File: src/rtl/gpio_sched_pkg.sv
// Shared types for gpio_sched: FSM states, status codes, queue entry and wrap-safe due test.
// Pure declarations, no logic or latency of its own.
package gpio_sched_pkg;

   typedef enum logic [2:0] {
      S_IDLE,
      S_CFG_VAL,
      S_CFG_DEF,
      S_CFG_DUR,
      S_SCH_TIME,
      S_SCH_VAL,
      S_SET_VAL
   } state_t;

   localparam logic [31:0] ST_OK       = 32'd0;
   localparam logic [31:0] ST_FULL     = 32'd1;
   localparam logic [31:0] ST_SHUTDOWN = 32'd2;
   localparam logic [31:0] ST_BADCH    = 32'd3;

   typedef struct packed {
      logic [31:0] tstamp;
      logic        value;
   } entry_t;

   // Due or late: the signed distance from t to systime is non-negative.
   function automatic logic time_due(input logic [31:0] systime, input logic [31:0] t);
      logic [31:0] diff;
      diff = systime - t;
      return ~diff[31];
   endfunction

endpackage

File: src/rtl/gpio_sched_queue.sv
// One channel: DEPTH-entry timed event FIFO, head fire test, duration timeout, default/max_duration.
// fire/expire are combinational from registered state; a full queue refuses pushes unless the head pops.
module gpio_sched_queue
   import gpio_sched_pkg::*;
#(
   parameter int DEPTH = 4
) (
   input  logic        clk_i,
   input  logic        rst_i,
   input  logic [31:0] systime_i,
   input  logic        push_i,
   input  entry_t      push_entry_i,
   input  logic        flush_i,
   input  logic        shutdown_i,
   input  logic        def_wr_i,
   input  logic        def_value_i,
   input  logic        maxdur_wr_i,
   input  logic [31:0] maxdur_i,
   output logic        fire_o,
   output logic        fire_value_o,
   output logic        expire_o,
   output logic        full_o,
   output logic        default_value_o
);

   localparam int AW = $clog2(DEPTH);
   localparam logic [AW:0] PTR_ONE = {{AW{1'b0}}, 1'b1};

   entry_t      mem_q [DEPTH];
   logic [AW:0] wr_ptr_q, wr_ptr_d, rd_ptr_q, rd_ptr_d;
   logic [31:0] dur_q, dur_d, maxdur_q;
   logic        def_q;
   logic        empty, pop, push_ok;
   entry_t      head;

   // Extra wrap bit distinguishes full from empty, so all DEPTH slots are usable.
   assign empty   = (wr_ptr_q == rd_ptr_q);
   assign full_o  = (wr_ptr_q[AW] != rd_ptr_q[AW]) && (wr_ptr_q[AW-1:0] == rd_ptr_q[AW-1:0]);
   assign head    = mem_q[rd_ptr_q[AW-1:0]];
   assign pop     = !empty && !shutdown_i && time_due(systime_i, head.tstamp);
   assign push_ok = push_i && !flush_i && !shutdown_i && (!full_o || pop);

   assign fire_o          = pop;
   assign fire_value_o    = head.value;
   assign expire_o        = !shutdown_i && !pop && (dur_q == 32'd1);
   assign default_value_o = def_q;

   always_comb begin
      wr_ptr_d = wr_ptr_q;
      rd_ptr_d = rd_ptr_q;
      if (flush_i || shutdown_i) begin
         rd_ptr_d = wr_ptr_q;
      end else begin
         if (pop)     rd_ptr_d = rd_ptr_q + PTR_ONE;
         if (push_ok) wr_ptr_d = wr_ptr_q + PTR_ONE;
      end
   end

   always_comb begin
      dur_d = dur_q;
      if (shutdown_i)        dur_d = '0;
      else if (pop)          dur_d = maxdur_q;
      else if (dur_q != '0)  dur_d = dur_q - 32'd1;
   end

   always_ff @(posedge clk_i) begin
      if (rst_i) begin
         wr_ptr_q <= '0;
         rd_ptr_q <= '0;
         dur_q    <= '0;
         maxdur_q <= '0;
         def_q    <= 1'b0;
      end else begin
         wr_ptr_q <= wr_ptr_d;
         rd_ptr_q <= rd_ptr_d;
         dur_q    <= dur_d;
         if (maxdur_wr_i) maxdur_q <= maxdur_i;
         if (def_wr_i)    def_q    <= def_value_i;
      end
   end

   always_ff @(posedge clk_i) begin
      if (push_ok) mem_q[wr_ptr_q[AW-1:0]] <= push_entry_i;
   end

endmodule

File: src/rtl/gpio_sched.sv
// Command-driven digital-out scheduler: NGPIO channels, each with a timed event queue.
// One argument per clock; cmd_done/param_write are registered and pulse the cycle after the last argument.
module gpio_sched
   import gpio_sched_pkg::*;
#(
   parameter int                  NGPIO                    = 9,
   parameter int                  DEPTH                    = 4,
   parameter int                  CMD_BITS                 = 8,
   parameter logic [CMD_BITS-1:0] CMD_SET_DIGITAL_OUT      = CMD_BITS'(1),
   parameter logic [CMD_BITS-1:0] CMD_CONFIG_DIGITAL_OUT   = CMD_BITS'(2),
   parameter logic [CMD_BITS-1:0] CMD_SCHEDULE_DIGITAL_OUT = CMD_BITS'(3),
   parameter logic [CMD_BITS-1:0] CMD_UPDATE_DIGITAL_OUT   = CMD_BITS'(4),
   parameter logic [CMD_BITS-1:0] CMD_FLUSH_DIGITAL_OUT    = CMD_BITS'(5),
   parameter logic                RESET_LEVEL              = 1'b1
) (
   input  logic                clk,
   input  logic                rst,
   input  logic [31:0]         systime,
   input  logic [31:0]         arg_data,
   output logic                arg_advance,
   input  logic [CMD_BITS-1:0] cmd,
   input  logic                cmd_ready,
   output logic                cmd_done,
   output logic [31:0]         param_data,
   output logic                param_write,
   output logic [NGPIO-1:0]    gpio,
   output logic [NGPIO-1:0]    overflow,
   input  logic                shutdown
);

   localparam int CHW = (NGPIO > 1) ? $clog2(NGPIO) : 1;

   state_t           state_q, state_d;
   logic [CHW-1:0]   ch_q, ch_d;
   logic [31:0]      time_q, time_d;
   logic             cmd_done_q, done_d;
   logic             param_write_q, pw_d;
   logic [31:0]      param_data_q, pdata_d;
   logic [NGPIO-1:0] gpio_q, gpio_d, overflow_q;

   logic             gpio_wr, def_wr, dur_wr, cfg_flush, cmd_flush, push_en, ovf_set;
   logic [NGPIO-1:0] ch_sel, arg_sel;
   logic [NGPIO-1:0] fire_vec, fire_val_vec, expire_vec, full_vec, def_vec;

   assign arg_advance = 1'b1;
   assign cmd_done    = cmd_done_q;
   assign param_write = param_write_q;
   assign param_data  = param_data_q;
   assign gpio        = gpio_q;
   assign overflow    = overflow_q;

   // Out-of-range channel indices select nothing, so their writes vanish.
   always_comb begin
      ch_sel  = '0;
      arg_sel = '0;
      for (int i = 0; i < NGPIO; i++) begin
         ch_sel[i]  = (ch_q == CHW'(i));
         arg_sel[i] = (arg_data[CHW-1:0] == CHW'(i));
      end
   end

   always_comb begin
      state_d   = state_q;
      ch_d      = ch_q;
      time_d    = time_q;
      done_d    = 1'b0;
      pw_d      = 1'b0;
      pdata_d   = param_data_q;
      gpio_wr   = 1'b0;
      def_wr    = 1'b0;
      dur_wr    = 1'b0;
      cfg_flush = 1'b0;
      cmd_flush = 1'b0;
      push_en   = 1'b0;
      ovf_set   = 1'b0;
      case (state_q)
         S_IDLE: begin
            if (cmd_ready) begin
               ch_d = arg_data[CHW-1:0];
               if (cmd == CMD_CONFIG_DIGITAL_OUT) begin
                  state_d = S_CFG_VAL;
               end else if (cmd == CMD_SCHEDULE_DIGITAL_OUT) begin
                  state_d = S_SCH_TIME;
               end else if (cmd == CMD_SET_DIGITAL_OUT || cmd == CMD_UPDATE_DIGITAL_OUT) begin
                  state_d = S_SET_VAL;
               end else begin
                  done_d    = 1'b1;
                  cmd_flush = (cmd == CMD_FLUSH_DIGITAL_OUT);
               end
            end
         end
         S_CFG_VAL: begin
            gpio_wr = 1'b1;
            state_d = S_CFG_DEF;
         end
         S_CFG_DEF: begin
            def_wr  = 1'b1;
            state_d = S_CFG_DUR;
         end
         S_CFG_DUR: begin
            dur_wr    = 1'b1;
            cfg_flush = 1'b1;
            done_d    = 1'b1;
            state_d   = S_IDLE;
         end
         S_SCH_TIME: begin
            time_d  = arg_data;
            state_d = S_SCH_VAL;
         end
         S_SCH_VAL: begin
            done_d  = 1'b1;
            pw_d    = 1'b1;
            state_d = S_IDLE;
            if (ch_sel == '0) begin
               pdata_d = ST_BADCH;
            end else if (shutdown) begin
               pdata_d = ST_SHUTDOWN;
            end else if (|(full_vec & ~fire_vec & ch_sel)) begin
               pdata_d = ST_FULL;
               ovf_set = 1'b1;
            end else begin
               pdata_d = ST_OK;
               push_en = 1'b1;
            end
         end
         S_SET_VAL: begin
            gpio_wr = 1'b1;
            done_d  = 1'b1;
            state_d = S_IDLE;
         end
         default: state_d = S_IDLE;
      endcase
   end

   for (genvar g = 0; g < NGPIO; g++) begin : g_ch
      gpio_sched_queue #(.DEPTH(DEPTH)) u_queue (
         .clk_i           (clk),
         .rst_i           (rst),
         .systime_i       (systime),
         .push_i          (push_en && ch_sel[g]),
         .push_entry_i    ({time_q, arg_data[0]}),
         .flush_i         ((cfg_flush && ch_sel[g]) || (cmd_flush && arg_sel[g])),
         .shutdown_i      (shutdown),
         .def_wr_i        (def_wr && ch_sel[g]),
         .def_value_i     (arg_data[0]),
         .maxdur_wr_i     (dur_wr && ch_sel[g]),
         .maxdur_i        (arg_data),
         .fire_o          (fire_vec[g]),
         .fire_value_o    (fire_val_vec[g]),
         .expire_o        (expire_vec[g]),
         .full_o          (full_vec[g]),
         .default_value_o (def_vec[g])
      );
   end

   // Per-pin priority: shutdown, then fire, then timeout, then host write.
   always_comb begin
      gpio_d = gpio_q;
      for (int i = 0; i < NGPIO; i++) begin
         if (shutdown)                  gpio_d[i] = def_vec[i];
         else if (fire_vec[i])          gpio_d[i] = fire_val_vec[i];
         else if (expire_vec[i])        gpio_d[i] = def_vec[i];
         else if (gpio_wr && ch_sel[i]) gpio_d[i] = arg_data[0];
      end
   end

   always_ff @(posedge clk) begin
      if (rst) begin
         state_q       <= S_IDLE;
         ch_q          <= '0;
         time_q        <= '0;
         cmd_done_q    <= 1'b0;
         param_write_q <= 1'b0;
         param_data_q  <= '0;
         gpio_q        <= {NGPIO{RESET_LEVEL}};
         overflow_q    <= '0;
      end else begin
         state_q       <= state_d;
         ch_q          <= ch_d;
         time_q        <= time_d;
         cmd_done_q    <= done_d;
         param_write_q <= pw_d;
         param_data_q  <= pdata_d;
         gpio_q        <= gpio_d;
         overflow_q    <= overflow_q | (ovf_set ? ch_sel : '0);
      end
   end

endmodule
File: config.mk
export PLATFORM = asap7
export DESIGN_NAME = gpio_sched
export DESIGN_NICKNAME = d
export VERILOG_FILES = /design/src/rtl/gpio_sched_pkg.sv /design/src/rtl/gpio_sched_queue.sv /design/src/rtl/gpio_sched.sv
export SDC_FILE = /design/constraint.sdc
export NUM_CORES = 2
export LEC_CHECK = 0
export ABC_CLOCK_PERIOD_IN_PS = 600
export BUFFER_PORTS_ARGS = -buffer_cell BUFx2_ASAP7_75t_R
export CAP_MARGIN = 10
export CORE_MARGIN = 0.5
export CORE_UTILIZATION = 50
export CORNER = BC
export DETAILED_ROUTE_END_ITERATION = 7
export PLACE_DENSITY = 0.72
export SLEW_MARGIN = 20
export SYNTH_ARGS = -nofsm -noshare
export SYNTH_HDL_FRONTEND = slang
export SYNTH_SLANG_ARGS = --single-unit
File: constraint.sdc
# times in ps, capacitances in fF
create_clock -name clk -period 600 [get_ports clk]
set_clock_uncertainty 5 [all_clocks]
set_input_delay 120 -clock clk [delete_from_list [all_inputs] [get_ports clk]]
set_output_delay 120 -clock clk [all_outputs]
set_load 10 [all_outputs]
File: asap7_excerpts/config.mk
# From asap7/config.mk (excerpt)
# The design's config.mk overrides what is set with ?=.
export DONT_USE_CELLS          = *x1p*_ASAP7* *xp*_ASAP7*
export DONT_USE_CELLS          += SDF* ICG*
export IO_PLACER_H             ?= M4
export IO_PLACER_V             ?= M5
export PLACE_DENSITY ?= 0.60
export MIN_ROUTING_LAYER       ?= M2
export MIN_CLK_ROUTING_LAYER   ?= M4
export MAX_ROUTING_LAYER       ?= M7
File: asap7_excerpts/tech.lef
# From asap7/lef/asap7_tech_1x_201209.lef (excerpt)
LAYER M2
  TYPE ROUTING ;
  DIRECTION HORIZONTAL ;
  WIDTH 0.018 ;
  PITCH 0.045 0.036 ;
END M2
LAYER M3
  TYPE ROUTING ;
  DIRECTION VERTICAL ;
  PITCH 0.036 ;
  WIDTH 0.018 ;
END M3
LAYER M4
  TYPE ROUTING ;
  DIRECTION HORIZONTAL ;
  PITCH 0.048 ;
  WIDTH 0.024 ;
END M4
LAYER M5
  TYPE ROUTING ;
  DIRECTION VERTICAL ;
  PITCH 0.048 ;
  WIDTH 0.024 ;
END M5
LAYER M6
  TYPE ROUTING ;
  DIRECTION HORIZONTAL ;
  PITCH 0.064 ;
  WIDTH 0.032 ;
END M6
LAYER M7
  TYPE ROUTING ;
  DIRECTION VERTICAL ;
  PITCH 0.064 ;
  WIDTH 0.032 ;
  TYPE ROUTING ;
  DIRECTION VERTICAL ;
END M7
# From asap7/lef/asap7sc7p5t_28_R_1x_220121a.lef (excerpt)
SITE asap7sc7p5t
  CLASS CORE ;
  SIZE 0.054 BY 0.270 ;
END asap7sc7p5t
File: asap7_excerpts/setRC.tcl
# From asap7/setRC.tcl (excerpt)
# Resistance in kohm and capacitance in fF, per um of wire. Final timing uses extracted values instead.
set_layer_rc -layer M2 -resistance 4.62311E-02 -capacitance 1.84542E-01
set_layer_rc -layer M3 -resistance 3.63251E-02 -capacitance 1.53955E-01
set_layer_rc -layer M4 -resistance 2.03083E-02 -capacitance 1.89434E-01
set_layer_rc -layer M5 -resistance 1.93005E-02 -capacitance 1.71593E-01
set_layer_rc -layer M6 -resistance 1.18619E-02 -capacitance 1.76146E-01
set_layer_rc -layer M7 -resistance 1.25311E-02 -capacitance 1.47030E-01
set_wire_rc -signal -resistance 3.23151E-02 -capacitance 1.73323E-01
set_wire_rc -clock -resistance 5.13971E-02 -capacitance 1.44549E-01
File: asap7_excerpts/cells.lib
/* An excerpt, not the whole library; the values are those that the flow read. It holds, for a
   selection of cell families, the type with the most total area after synthesis. Some cells of the
   worst setup path after synthesis are included. Delay tables are given for some arcs of that path.
   Of an arc's conditions, only those that set its delay on the path are kept. Further tables are
   examples, with their first few index points only. Units and nominal conditions, the same in each
   file, are given once. Other cells, attributes and tables are omitted. */
/* asap7/lib/NLDM/asap7sc7p5t_INVBUF_RVT_FF_nldm_220122.lib.gz */
library (asap7sc7p5t_INVBUF_RVT_FF_nldm_211120) {
  delay_model : table_lookup;
  capacitive_load_unit (1,ff);
  leakage_power_unit : "1pW";
  time_unit : "1ps";
  voltage_unit : "1V";
  nom_temperature : 0;
  nom_voltage : 0.77;
  operating_conditions (PVT_0P77V_0C) {
    process : 1;
    temperature : 0;
    voltage : 0.77;
  }
  lu_table_template (delay_template_7x7_x1) {
    variable_1 : input_net_transition;
    variable_2 : total_output_net_capacitance;
  }
  cell (BUFx2_ASAP7_75t_R) {
    area : 0.0729;
    pin (Y) {
      direction : output;
      function : "A";
      timing () {
        related_pin : "A";
        timing_sense : positive_unate;
        timing_type : combinational;
        cell_fall (delay_template_7x7_x1) {
          index_1 ("5, 10, 20, 40, 80, 160, 320");
          index_2 ("1.44, 2.88, 5.76, 11.52, 23.04, 46.08, 92.16");
          values ( \
            "13.3951, 15.6055, 19.421, 26.363, 39.8217, 66.6058, 120.096", \
            "15.033, 17.2451, 21.0313, 27.9712, 41.4448, 68.2199, 121.71", \
            "18.1586, 20.3794, 24.1683, 31.066, 44.5322, 71.325, 124.821", \
            "22.9131, 25.2633, 29.1814, 36.1697, 49.6531, 76.4239, 129.922", \
            "29.5341, 32.0679, 36.0939, 43.2757, 56.7233, 83.4518, 136.725", \
            "38.7051, 41.5085, 45.8997, 53.2235, 66.7106, 93.3994, 146.873", \
            "51.8613, 55.0698, 59.9474, 67.7138, 81.4166, 108.192, 161.789" \
          );
        }
      }
    }
    pin (A) {
      direction : input;
      capacitance : 0.577042;
      rise_capacitance : 0.577042;
      fall_capacitance : 0.576706;
    }
  }
}
/* asap7/lib/NLDM/asap7sc7p5t_OA_RVT_FF_nldm_211120.lib.gz */
library (asap7sc7p5t_OA_RVT_FF_nldm_211120) {
  lu_table_template (delay_template_7x7_x1) {
    variable_1 : input_net_transition;
    variable_2 : total_output_net_capacitance;
  }
  cell (OA21x2_ASAP7_75t_R) {
    area : 0.10206;
    leakage_power () {
      value : 118.393;
    }
    pin (Y) {
      direction : output;
      function : "(A1 * B) + (A2 * B)";
    }
    pin (A1) {
      direction : input;
      capacitance : 0.618357;
      rise_capacitance : 0.61012;
      fall_capacitance : 0.618357;
    }
    pin (A2) {
      direction : input;
      capacitance : 0.64849;
      rise_capacitance : 0.64849;
      fall_capacitance : 0.648421;
    }
    pin (B) {
      direction : input;
      capacitance : 0.636321;
      rise_capacitance : 0.636321;
      fall_capacitance : 0.629252;
    }
  }
  cell (OA221x2_ASAP7_75t_R) {
    area : 0.23328;
    pin (Y) {
      direction : output;
      function : "(A1 * B1 * C) + (A1 * B2 * C) + (A2 * B1 * C) + (A2 * B2 * C)";
      timing () {
        related_pin : "A2";
        timing_sense : positive_unate;
        timing_type : combinational;
        when : "(!A1 * B1 * B2 * C)";
        cell_fall (delay_template_7x7_x1) {
          index_1 ("5, 10, 20, 40, 80, 160, 320");
          index_2 ("1.44, 2.88, 5.76, 11.52, 23.04, 46.08, 92.16");
          values ( \
            "26.7176, 29.5213, 34.0241, 41.6613, 55.566, 82.5593, 136.237", \
            "27.9776, 30.7944, 35.2856, 42.924, 56.8414, 83.8366, 137.51", \
            "30.8295, 33.6379, 38.1608, 45.7853, 59.7191, 86.7351, 140.39", \
            "37.2808, 40.0857, 44.5755, 52.1386, 66.021, 92.9998, 146.659", \
            "47.6604, 50.6109, 55.2426, 62.925, 76.9947, 104.009, 157.694", \
            "62.8455, 66.0654, 70.9419, 78.8248, 92.8786, 120.065, 173.679", \
            "86.1852, 89.8146, 95.1602, 103.329, 117.543, 144.548, 198.169" \
          );
        }
      }
    }
    pin (A1) {
      direction : input;
      capacitance : 0.961795;
      rise_capacitance : 0.961795;
      fall_capacitance : 0.953844;
    }
    pin (A2) {
      direction : input;
      capacitance : 1.02501;
      rise_capacitance : 1.02501;
      fall_capacitance : 1.00875;
    }
    pin (B1) {
      direction : input;
      capacitance : 0.942725;
      rise_capacitance : 0.942725;
      fall_capacitance : 0.935752;
    }
    pin (B2) {
      direction : input;
      capacitance : 1.00898;
      rise_capacitance : 1.00898;
      fall_capacitance : 0.994162;
    }
    pin (C) {
      direction : input;
      capacitance : 0.985599;
      rise_capacitance : 0.983979;
      fall_capacitance : 0.985599;
    }
  }
}
/* asap7/lib/NLDM/asap7sc7p5t_SIMPLE_RVT_FF_nldm_211120.lib.gz */
library (asap7sc7p5t_SIMPLE_RVT_FF_nldm_250407) {
  lu_table_template (delay_template_7x7) {
    variable_1 : input_net_transition;
    variable_2 : total_output_net_capacitance;
  }
  power_lut_template (power_template_7x7) {
    variable_1 : input_transition_time;
    variable_2 : total_output_net_capacitance;
  }
  cell (NAND2x1_ASAP7_75t_R) {
    area : 0.08748;
    cell_leakage_power : 73.0228;
    leakage_power () {
      value : 73.0228;
    }
    pin (Y) {
      direction : output;
      function : "(!A) + (!B)";
      internal_power () {
        related_pin : "B";
        rise_power (power_template_7x7) {
          index_1 ("5, 10, 20");
          index_2 ("0.72, 1.44, 2.88");
          values ( \
            "0.258992, 0.283162, 0.305277", \
            "0.236216, 0.257186, 0.281577", \
            "0.228164, 0.240709, 0.257539" \
          );
        }
      }
    }
    pin (A) {
      direction : input;
      capacitance : 1.07898;
      rise_capacitance : 1.07898;
      fall_capacitance : 1.04531;
    }
    pin (B) {
      direction : input;
      capacitance : 1.08055;
      rise_capacitance : 1.07894;
      fall_capacitance : 1.08055;
    }
  }
  cell (OR4x1_ASAP7_75t_R) {
    area : 0.10206;
    pin (Y) {
      direction : output;
      function : "(A) + (B) + (C) + (D)";
      timing () {
        related_pin : "A";
        timing_sense : positive_unate;
        timing_type : combinational;
        cell_fall (delay_template_7x7) {
          index_1 ("5, 10, 20, 40, 80, 160, 320");
          index_2 ("0.72, 1.44, 2.88, 5.76, 11.52, 23.04, 46.08");
          values ( \
            "21.6998, 24.5747, 29.284, 37.2037, 51.3206, 78.2612, 131.569", \
            "22.7491, 25.6279, 30.3266, 38.2458, 52.3677, 79.3021, 132.608", \
            "25.4538, 28.3186, 33.0125, 40.9382, 55.0602, 81.9959, 135.314", \
            "30.3312, 33.297, 38.0753, 46.0905, 60.2347, 87.1943, 140.498", \
            "37.6556, 40.5978, 45.3613, 53.4889, 67.9403, 95.1434, 148.431", \
            "48.9856, 52.0806, 56.9736, 65.1252, 79.5009, 106.748, 160.398", \
            "67.2928, 70.6477, 75.931, 84.2752, 98.6505, 125.812, 179.486" \
          );
        }
      }
    }
    pin (A) {
      direction : input;
      capacitance : 0.65693;
      rise_capacitance : 0.65693;
      fall_capacitance : 0.65538;
    }
    pin (B) {
      direction : input;
      capacitance : 0.613645;
      rise_capacitance : 0.602144;
      fall_capacitance : 0.613645;
    }
    pin (C) {
      direction : input;
      capacitance : 0.612334;
      rise_capacitance : 0.599666;
      fall_capacitance : 0.612334;
    }
    pin (D) {
      direction : input;
      capacitance : 0.630443;
      rise_capacitance : 0.61667;
      fall_capacitance : 0.630443;
    }
  }
}
/* asap7/lib/NLDM/asap7sc7p5t_SEQ_RVT_FF_nldm_220123.lib */
library (asap7sc7p5t_SEQ_RVT_FF_nldm_220123) {
  power_lut_template (passive_power_template_7x1) {
    variable_1 : input_transition_time;
  }
  cell (DFFHQNx1_ASAP7_75t_R) {
    area : 0.2916;
    leakage_power () {
      value : 150.698;
    }
    pin (QN) {
      direction : output;
      function : "IQN";
    }
    pin (CLK) {
      direction : input;
      capacitance : 0.52201;
      rise_capacitance : 0.517449;
      fall_capacitance : 0.52201;
      internal_power () {
        when : "(!D * !QN)";
        fall_power (passive_power_template_7x1) {
          index_1 ("5, 10");
          values ( \
            "0.729938, 0.724046" \
          );
        }
      }
    }
    pin (D) {
      direction : input;
      capacitance : 0.62135;
      rise_capacitance : 0.62135;
      fall_capacitance : 0.619256;
    }
    ff (IQN,IQNN) {
      clocked_on : "CLK";
      next_state : "!D";
    }
  }
}
# After elaboration in Yosys (flattened, before gate mapping)
# Memory sizes are Yosys's and may differ from the RTL's. A register that Yosys moved wholly into a read port is not among the register bits.
# Index checks and enable logic that the tools add are counted.
# Widths: inputs -> output; s select.
# word_totals
n_memories	9
output_inout_bits	53
ff_bits	730
mem_bits_rw	1188
# classes
eq_ne	65
reduce_logical	237
addsub	36
n_bitwise	22
muxes	139
# memory_table
memory	depth	width	rd	rd_ports_with_merged_regs	wr	line	source
g_ch[0].u_queue.mem_q	4	33	1	1	1	gpio_sched_queue.sv:29	entry_t mem_q [DEPTH];
g_ch[1].u_queue.mem_q	4	33	1	1	1	gpio_sched_queue.sv:29	
g_ch[2].u_queue.mem_q	4	33	1	1	1	gpio_sched_queue.sv:29	
g_ch[3].u_queue.mem_q	4	33	1	1	1	gpio_sched_queue.sv:29	
g_ch[4].u_queue.mem_q	4	33	1	1	1	gpio_sched_queue.sv:29	
g_ch[5].u_queue.mem_q	4	33	1	1	1	gpio_sched_queue.sv:29	
+3 memories	--	--	--	--	--	--	
# ops
operator	count
$mux 32	18
$eq 32x1->1 const B	9
$reduce_bool 32->1	9
$sub 32x1->32 const B	9
$sub 32x32->32	9
$logic_and 1x1->1	117
$mux 1	76
$mux 3	22
$add 3x1->3 const B	18
$mux 2	20
$logic_not 1->1	37
$reduce_bool 2->1	18
$reduce_bool 4->1	9
$eq 4x3->1 const B	8
$logic_or 1x1->1	28
$eq 3x3->1	9
$reduce_and 2->1	11
$and 9x9->9	2
$eq 2x2->1	9
$not 1->1	18
$eq 4x2->1 const B	4
$eq 8x2->1 const B	2
$eq 8x3->1 const B	2
$pmux 3 s4	1
19 further kinds	34

# Logic depth before layout (Yosys ltp)
# depth
depth_word	18
ltp_mapped	20

# Cells and area by module
# A second synthesis with hierarchy kept.
# unflattened
hier_cells	12073
area_unflattened_um2	1466.981
# modules_own_cells
mod	area_per_inst_um2	n_inst	seq_area_each_um2	cells_each
gpio_sched_queue (g_ch[1].u_queue ...)	156.021	4	59.778	1270
gpio_sched_queue (g_ch[2].u_queue ...)	156.312	3	59.778	1297
gpio_sched_queue (g_ch[0].u_queue)	161.721	1	59.778	1326
gpio_sched_queue (g_ch[8].u_queue)	156.429	1	59.778	1300
gpio_sched	55.812	1	17.788	476

# Least setup slack after synthesis
# No wires, ideal clock.
# synth_path
path_kind	input to register
from	input port systime[27]
to	memory g_ch[2].u_queue.mem_q[3][10] (netlist bit)
required_ps	580.0
stages	16
arrival_ps	490.2
slack_ps	89.7
path_cell_list	BUFx2 -> INVx1 -> BUFx2 -> NOR3x1 -> OR4x1 -> OR4x1 -> OR4x1 -> OR2x2 -> OA221x2 -> NAND2x2 -> OR2x2 -> AND4x2 -> BUFx6f -> AND4x2 -> BUFx3 -> OA21x2
# synth_between
elab_chain_len	17
# synth_lines
item	line	source
start, declared	gpio_sched.sv:18	input logic [31:0] systime,
$sub 32x32->32	gpio_sched_pkg.sv:28	diff = systime - t;
$not 1->1	gpio_sched_pkg.sv:29	return ~diff[31];
$logic_and 1x1->1	gpio_sched_queue.sv:40	assign pop = !empty && !shutdown_i && time_due(systime_i, head.tstamp);
$not 9->9	gpio_sched.sv:118	end else if (|(full_vec & ~fire_vec & ch_sel)) begin
$and 9x9->9 (2 in series)	gpio_sched.sv:118	
$reduce_or 9->1	gpio_sched.sv:118	
$mux 1	gpio_sched.sv:118	
$mux 1	gpio_sched.sv:116	end else if (shutdown) begin
$mux 1	gpio_sched.sv:114	if (ch_sel == '0) begin
$mux 1	gpio_sched.sv:76	case (state_q)
$logic_and 1x1->1	gpio_sched.sv:140	.push_i (push_en && ch_sel[g]),
$logic_and 1x1->1 (2 in series)	gpio_sched_queue.sv:41	assign push_ok = push_i && !flush_i && !shutdown_i && (!full_o || pop);
$logic_and 1x1->1 *	gpio_sched_queue.sv:41	
$mux 1 *	gpio_sched_queue.sv:83	if (push_ok) mem_q[wr_ptr_q[AW-1:0]] <= push_entry_i;
$mux 1 (implied by the code) *	gpio_sched_queue.sv:83	
end, declared	gpio_sched_queue.sv:29	
# Mark *: on every way between the ends. The rest lies on a longest branch, timed or not.

# Use of the excerpt's cells after synthesis
# synth_cell_usage
lib_cell	count	total_area_um2
DFFHQNx1	1906	555.790
NAND2x1	1608	140.668
OA21x2	1269	129.514
BUFx2	921	67.141
OR4x1	59	6.022
OA221x2	3	0.700
other types (42)	5462	550.191
total	11228	1450.025

# Cell delays on the worst setup path before layout
# No wires, ideal clock.
# synth_launch
path_kind	input to register
port_arrival_ps	120.0
# synth_arcs
lib_cell	pins	edge_in_out	input_slew_ps	load_cap_fF	cell_delay_ps
BUFx2	A -> Y	fall -> fall	0.0	6.52	18.7
INVx1	A -> Y	fall -> rise	19.1	4.87	21.0
BUFx2	A -> Y	rise -> rise	32.0	7.93	28.7
NOR3x1	A -> Y	rise -> fall	26.8	0.66	10.6
OR4x1	A -> Y	fall -> fall	13.0	1.63	27.1
OR4x1	A -> Y	fall -> fall	14.6	2.94	31.7
OR4x1	A -> Y	fall -> fall	21.0	1.91	30.1
OR2x2	A -> Y	fall -> fall	16.0	1.01	18.4
OA221x2	A2 -> Y	fall -> fall	7.0	3.65	31.3
NAND2x2	A -> Y	fall -> rise	15.5	2.77	13.0
OR2x2	A -> Y	rise -> rise	15.1	0.61	16.0
AND4x2	C -> Y	rise -> rise	5.7	4.94	33.2
BUFx6f	A -> Y	rise -> rise	22.7	7.88	18.6
AND4x2	C -> Y	rise -> rise	11.6	4.67	33.6
BUFx3	A -> Y	rise -> rise	21.9	6.48	21.4
OA21x2	A2 -> Y	rise -> rise	16.3	0.62	16.9
# synth_capture
arrival_ps	490.2
required_ps	580.0
slack_ps	89.7

==> results.txt <==
----------------------------------------------------
[Power]
  Proportion of power drawn by the clock network ... 0.257
  Relative contribution of combinational cells to total power ... 0.398
  Switching power total ... 5.70 mW
  P_leak ... 1110 nW
  Relative contribution of sequential cells to total power ... 0.346
  Cell internal pwr ... 12.2 mW
  Max VDD drop ... 0.00989 V
  Net Sw Frac ... 0.318
  Power per cell area ... 12000 mW/mm^2

[STA]
  Final clock period utilization by the worst path ... 1.05
  FMAX ... 1590 MHz
  Number of setup violations in the final report ... 30
  Number of endpoints with negative hold slack in the final report ... 0
  Final worst path period need ... 628 ps
  RSZ-0062 raised after global routing ... no
  Worst Max-Slew Pin Slew ... 323 ps
  Max-slew headroom ... -0.00871
  Final slew viol count ... 22
  Final worst setup slack ... -27.9 ps

[Status]
  Violated checks ... max-slew violations, negative setup slack
  Run status ... finished with violations

[Finish]
  Inserted Diodes ... 0
  Layout cell share with drive strength beyond 1 ... 0.363
  Final standard cell area without fillers ... 0.00150 sq mm
  Area Overhead vs Synth ... 3.20%
  Final #Nets ... 10900
  Most frequent cells in the layout ... DFFHQNx1_ASAP7_75t_R (1897), NAND2x1_ASAP7_75t_R (1608), OA21x2_ASAP7_75t_R (1269)
  Commonest non-fill, non-tap cell in the layout ... DFFHQNx1_ASAP7_75t_R

[Flow run]
  Max-cap violations ... 0

[Setup path]
  Critical Path Sink ... g_ch[7].u_queue.dur_q[13]$_SDFFE_PP0P_
  CP endpoint kind ... register
  Buffers plus inverters on the worst setup path ... 2
  Maximum fanout along the worst path ... 105
  Number of stages on the worst setup path ... 12
  Destination of the worst register-to-register timing path ... g_ch[7].u_queue.dur_q[13]$_SDFFE_PP0P_
  Slack of the worst reg-to-reg path ... -28 ps
  Worst path top cell family by delay ... simple AND/OR/NAND/NOR gates
  Worst path cell trace ... BUFx6f -> OA211x2 -> NOR2x1 -> XNOR2x2 -> OR5x1 -> OR2x2 -> OR5x1 -> AND4x1 -> OR5x2 -> BUFx6f -> OR3x1 -> AOI21x1
  Cell with the largest stage delay on the worst path ... OR3x1_ASAP7_75t_R
  Cells on worst reg2reg path ... 12
  Required time reported for the critical path endpoint ... 670 ps
  Data arrival time of the critical path ... 698 ps
  Critical path launch point type ... register
  Largest incremental delay on the critical path ... 62 ps
  Crit Path Class ... register to register

[Clock network]
  Clock transition at path regs ... 16 ps
  CTS root buffer ... BUFx16f_ASAP7_75t_R
  Number of H-tree levels ... 3
  Number of buffers created by CTS ... 104
  Clock Path Buffers ... 4
  Hold Buf Count CTS ... 0
  Clock tree from TritonCTS ... done
  Setup fix buffers added after clock tree synthesis ... 0
  # clock sinks ... 1906
  Gates resized, CTS repair ... 0
  Skew-Pair Late Insertion Delay ... 105 ps

[Yosys]
  Fraction of registers with async set/reset ... 0
  Mean area per synthesized cell ... 0.129 sq um
  Largest area contributor in the synthesized netlist ... DFFHQNx1_ASAP7_75t_R
  Post-synth top flop ... DFFHQNx1_ASAP7_75t_R
  Sequential element share of the synthesized area ... 0.383
  Flip-flop and latch count after synthesis ... 1906
  Gate count after technology mapping ... 11200
  Count of cell types in the netlist ... 48
  Synth warn ... 1
  Netlist area before placement ... 0.00145 sq mm
  Area fraction of the dominant cell type after synthesis ... 0.383
  Top cells by area, synth ... DFFHQNx1_ASAP7_75t_R (38%), NAND2x1_ASAP7_75t_R (9.7%), OA21x2_ASAP7_75t_R (8.9%)

[Placed design]
  Instance area at placement ... 0.00144 sq mm
  Final Wtd Congestion ... 0.613
  Quantity of I/O buffers inserted on ports ... 97
  Half-perimeter wire length after detailed placement ... 25900 um
  Post-placement setup slack ... 28.2 ps

[Hold path]
  Hold Path Origin ... g_ch[2].u_queue.maxdur_q[15]$_SDFFE_PP0P_
  Hold Path Class ... register to register

[Die]
  Die Y ... 54.9 um
  FP Rows ... 199
  Floorplan core area ... 0.00289 sq mm
  Die ar. ... 0.00301 sq mm
  Overall die width ... 54.9 um
  Boundary pin count ... 129
  Starting Density ... 0.502

[Route]
  Detailed Routing Iterations Pass 1 ... 5
  WL final ... 38900 um
  Vias after detailed routing ... 103000
  Average wire per cell in the routed design ... 3.39 um
  First DRT Iteration DRCs ... 2459
  Count of antenna-violating nets left after detailed routing ... 0
  DR vias/cell ... 9.00
  Post-route DRC violation count ... 0

[GRT]
  Total gr overflow ... 0
  Pin count of the biggest net entering global routing ... 106
  Vias in the first global route ... 87900
  All-layer global routing usage ... 0.149
  Global-route wire length before repair ... 55000 um

----------------------------------------------------
-- per-stage QoR --
stage	hold WS, ps	total power [mW]	setup TNS [ps]	cells	utilization
finish	26.2	17.9	-375	11500	0.518
global route	29.0	18.3	0	11500	0.518
CTS	23.9	17.8	0	11500	0.518
detailed placement	30.8	13.4	0	11300	0.497
global placement	30.4	13.3	0	11300	0.497
floorplan	29.5	12.6	0	11300	-
-- flip-flops by register name (all words and copies together) (netlist names), 4 cells and up, named ones only --
name,cells
g_ch.u_queue.mem_q,1188
g_ch.u_queue.dur_q,288
g_ch.u_queue.maxdur_q,288
time_q,32
g_ch.u_queue.rd_ptr_q,27
g_ch.u_queue.wr_ptr_q,27
g_ch.u_queue.default_value_o,9
gpio,9
overflow,9
ch_q,4
-- cells by family (layout without fill, tap and decap cells) --
group	Yosys count	after routing	share of synthesized area
AND/OR/NAND/NOR	3697	3697	0.230
AO/OA/AOI/OAI	3466	3466	0.265
flip-flops	1906	1906	0.383
buffers and inverters	1693	1322	0.0723
XOR/XNOR	381	381	0.0421
adder cells (fa/ha/maj)	83	83	0.00751
other	2	31	0.0000603
-- worst min-delay path: stages, from the launching register on --
cell and delay (ps):
DFFHQNx1_ASAP7_75t_R 40, NAND2x1_ASAP7_75t_R 7, AND3x1_ASAP7_75t_R 11
-- power by group through the flow --
stage                     clock (mW)  combinational (mW)  sequential, mW
after floorplan                    0                6.45            6.16
after global placement             0                6.95            6.35
after detailed placement           0                7.01            6.36
after CTS                       4.60                7.05            6.20
after global routing            4.73                7.34            6.22
final                           4.61                7.13            6.20
-- area by class of cell --
| class | instances | area [sq um] |
|---|---|---|
| sequential | 1906 | 556 |
| tap | 599 | 17.5 |
| fill | 13700 | 1390 |
| timing repair buffer | 432 | 41.9 |
| inverter | 701 | 30.8 |
| clock buffer | 163 | 55.8 |
| clock inverter | 26 | 3.03 |
| tie | 31 | 1.36 |
| multi-input combinational | 7627 | 790 |
-- worst min-delay path by stage --
| stage | endpoint | slack, ps | cells after the start |
|---|---|---|---|
| floorplan | overflow[6]$_SDFF_PP0_ | 29 | 1 |
| global placement | g_ch[1].u_queue.mem_q[0][26]$_DFFE_PP_ | 30 | 1 |
| detailed placement | g_ch[1].u_queue.mem_q[0][21]$_DFFE_PP_ | 31 | 1 |
| CTS | g_ch[2].u_queue.dur_q[15]$_SDFFE_PP0P_ | 24 | 2 |
| global route | g_ch[2].u_queue.dur_q[15]$_SDFFE_PP0P_ | 29 | 2 |
| finish | g_ch[2].u_queue.dur_q[15]$_SDFFE_PP0P_ | 26 | 2 |
-- synth_stat cells (all sizes together), types with 15 or more instances --
cell type     n
AOI22        16
NOR3         35
OR5          34
AND3        369
AND4        119
XNOR2       337
OR4          59
AOI21       528
AO22         15
OA211       813
AO221        42
AND5         60
OAI21       133
BUF         992
OA21       1269
OA33         18
AO21        494
OAI22        21
NAND2      1609
DFFHQN     1906
OA31         19
NAND3        15
OR3         309
AOI211       31
AO211        43
NOR2        435
AND2        525
XOR2         44
INV         701
MAJ          83
OR2         128
-- layer usage --
| metal | wire length (um) | track usage | share of wire | up-vias |
|---|---|---|---|---|
| M3 | 18600 | 0.301 | 0.48 | 7545 |
| M2 | 13500 | 0.350 | 0.35 | 57800 |
| M7 | 3 | 0 | 0.000077 | - |
| M5 | 1250 | 0.0304 | 0.032 | 24 |
| M1 | - | - | - | 37200 |
| M4 | 5540 | 0.0443 | 0.14 | 726 |
| M6 | 23 | 0.000204 | 0.00059 | 2 |
Power figures use the tool's default switching activity.
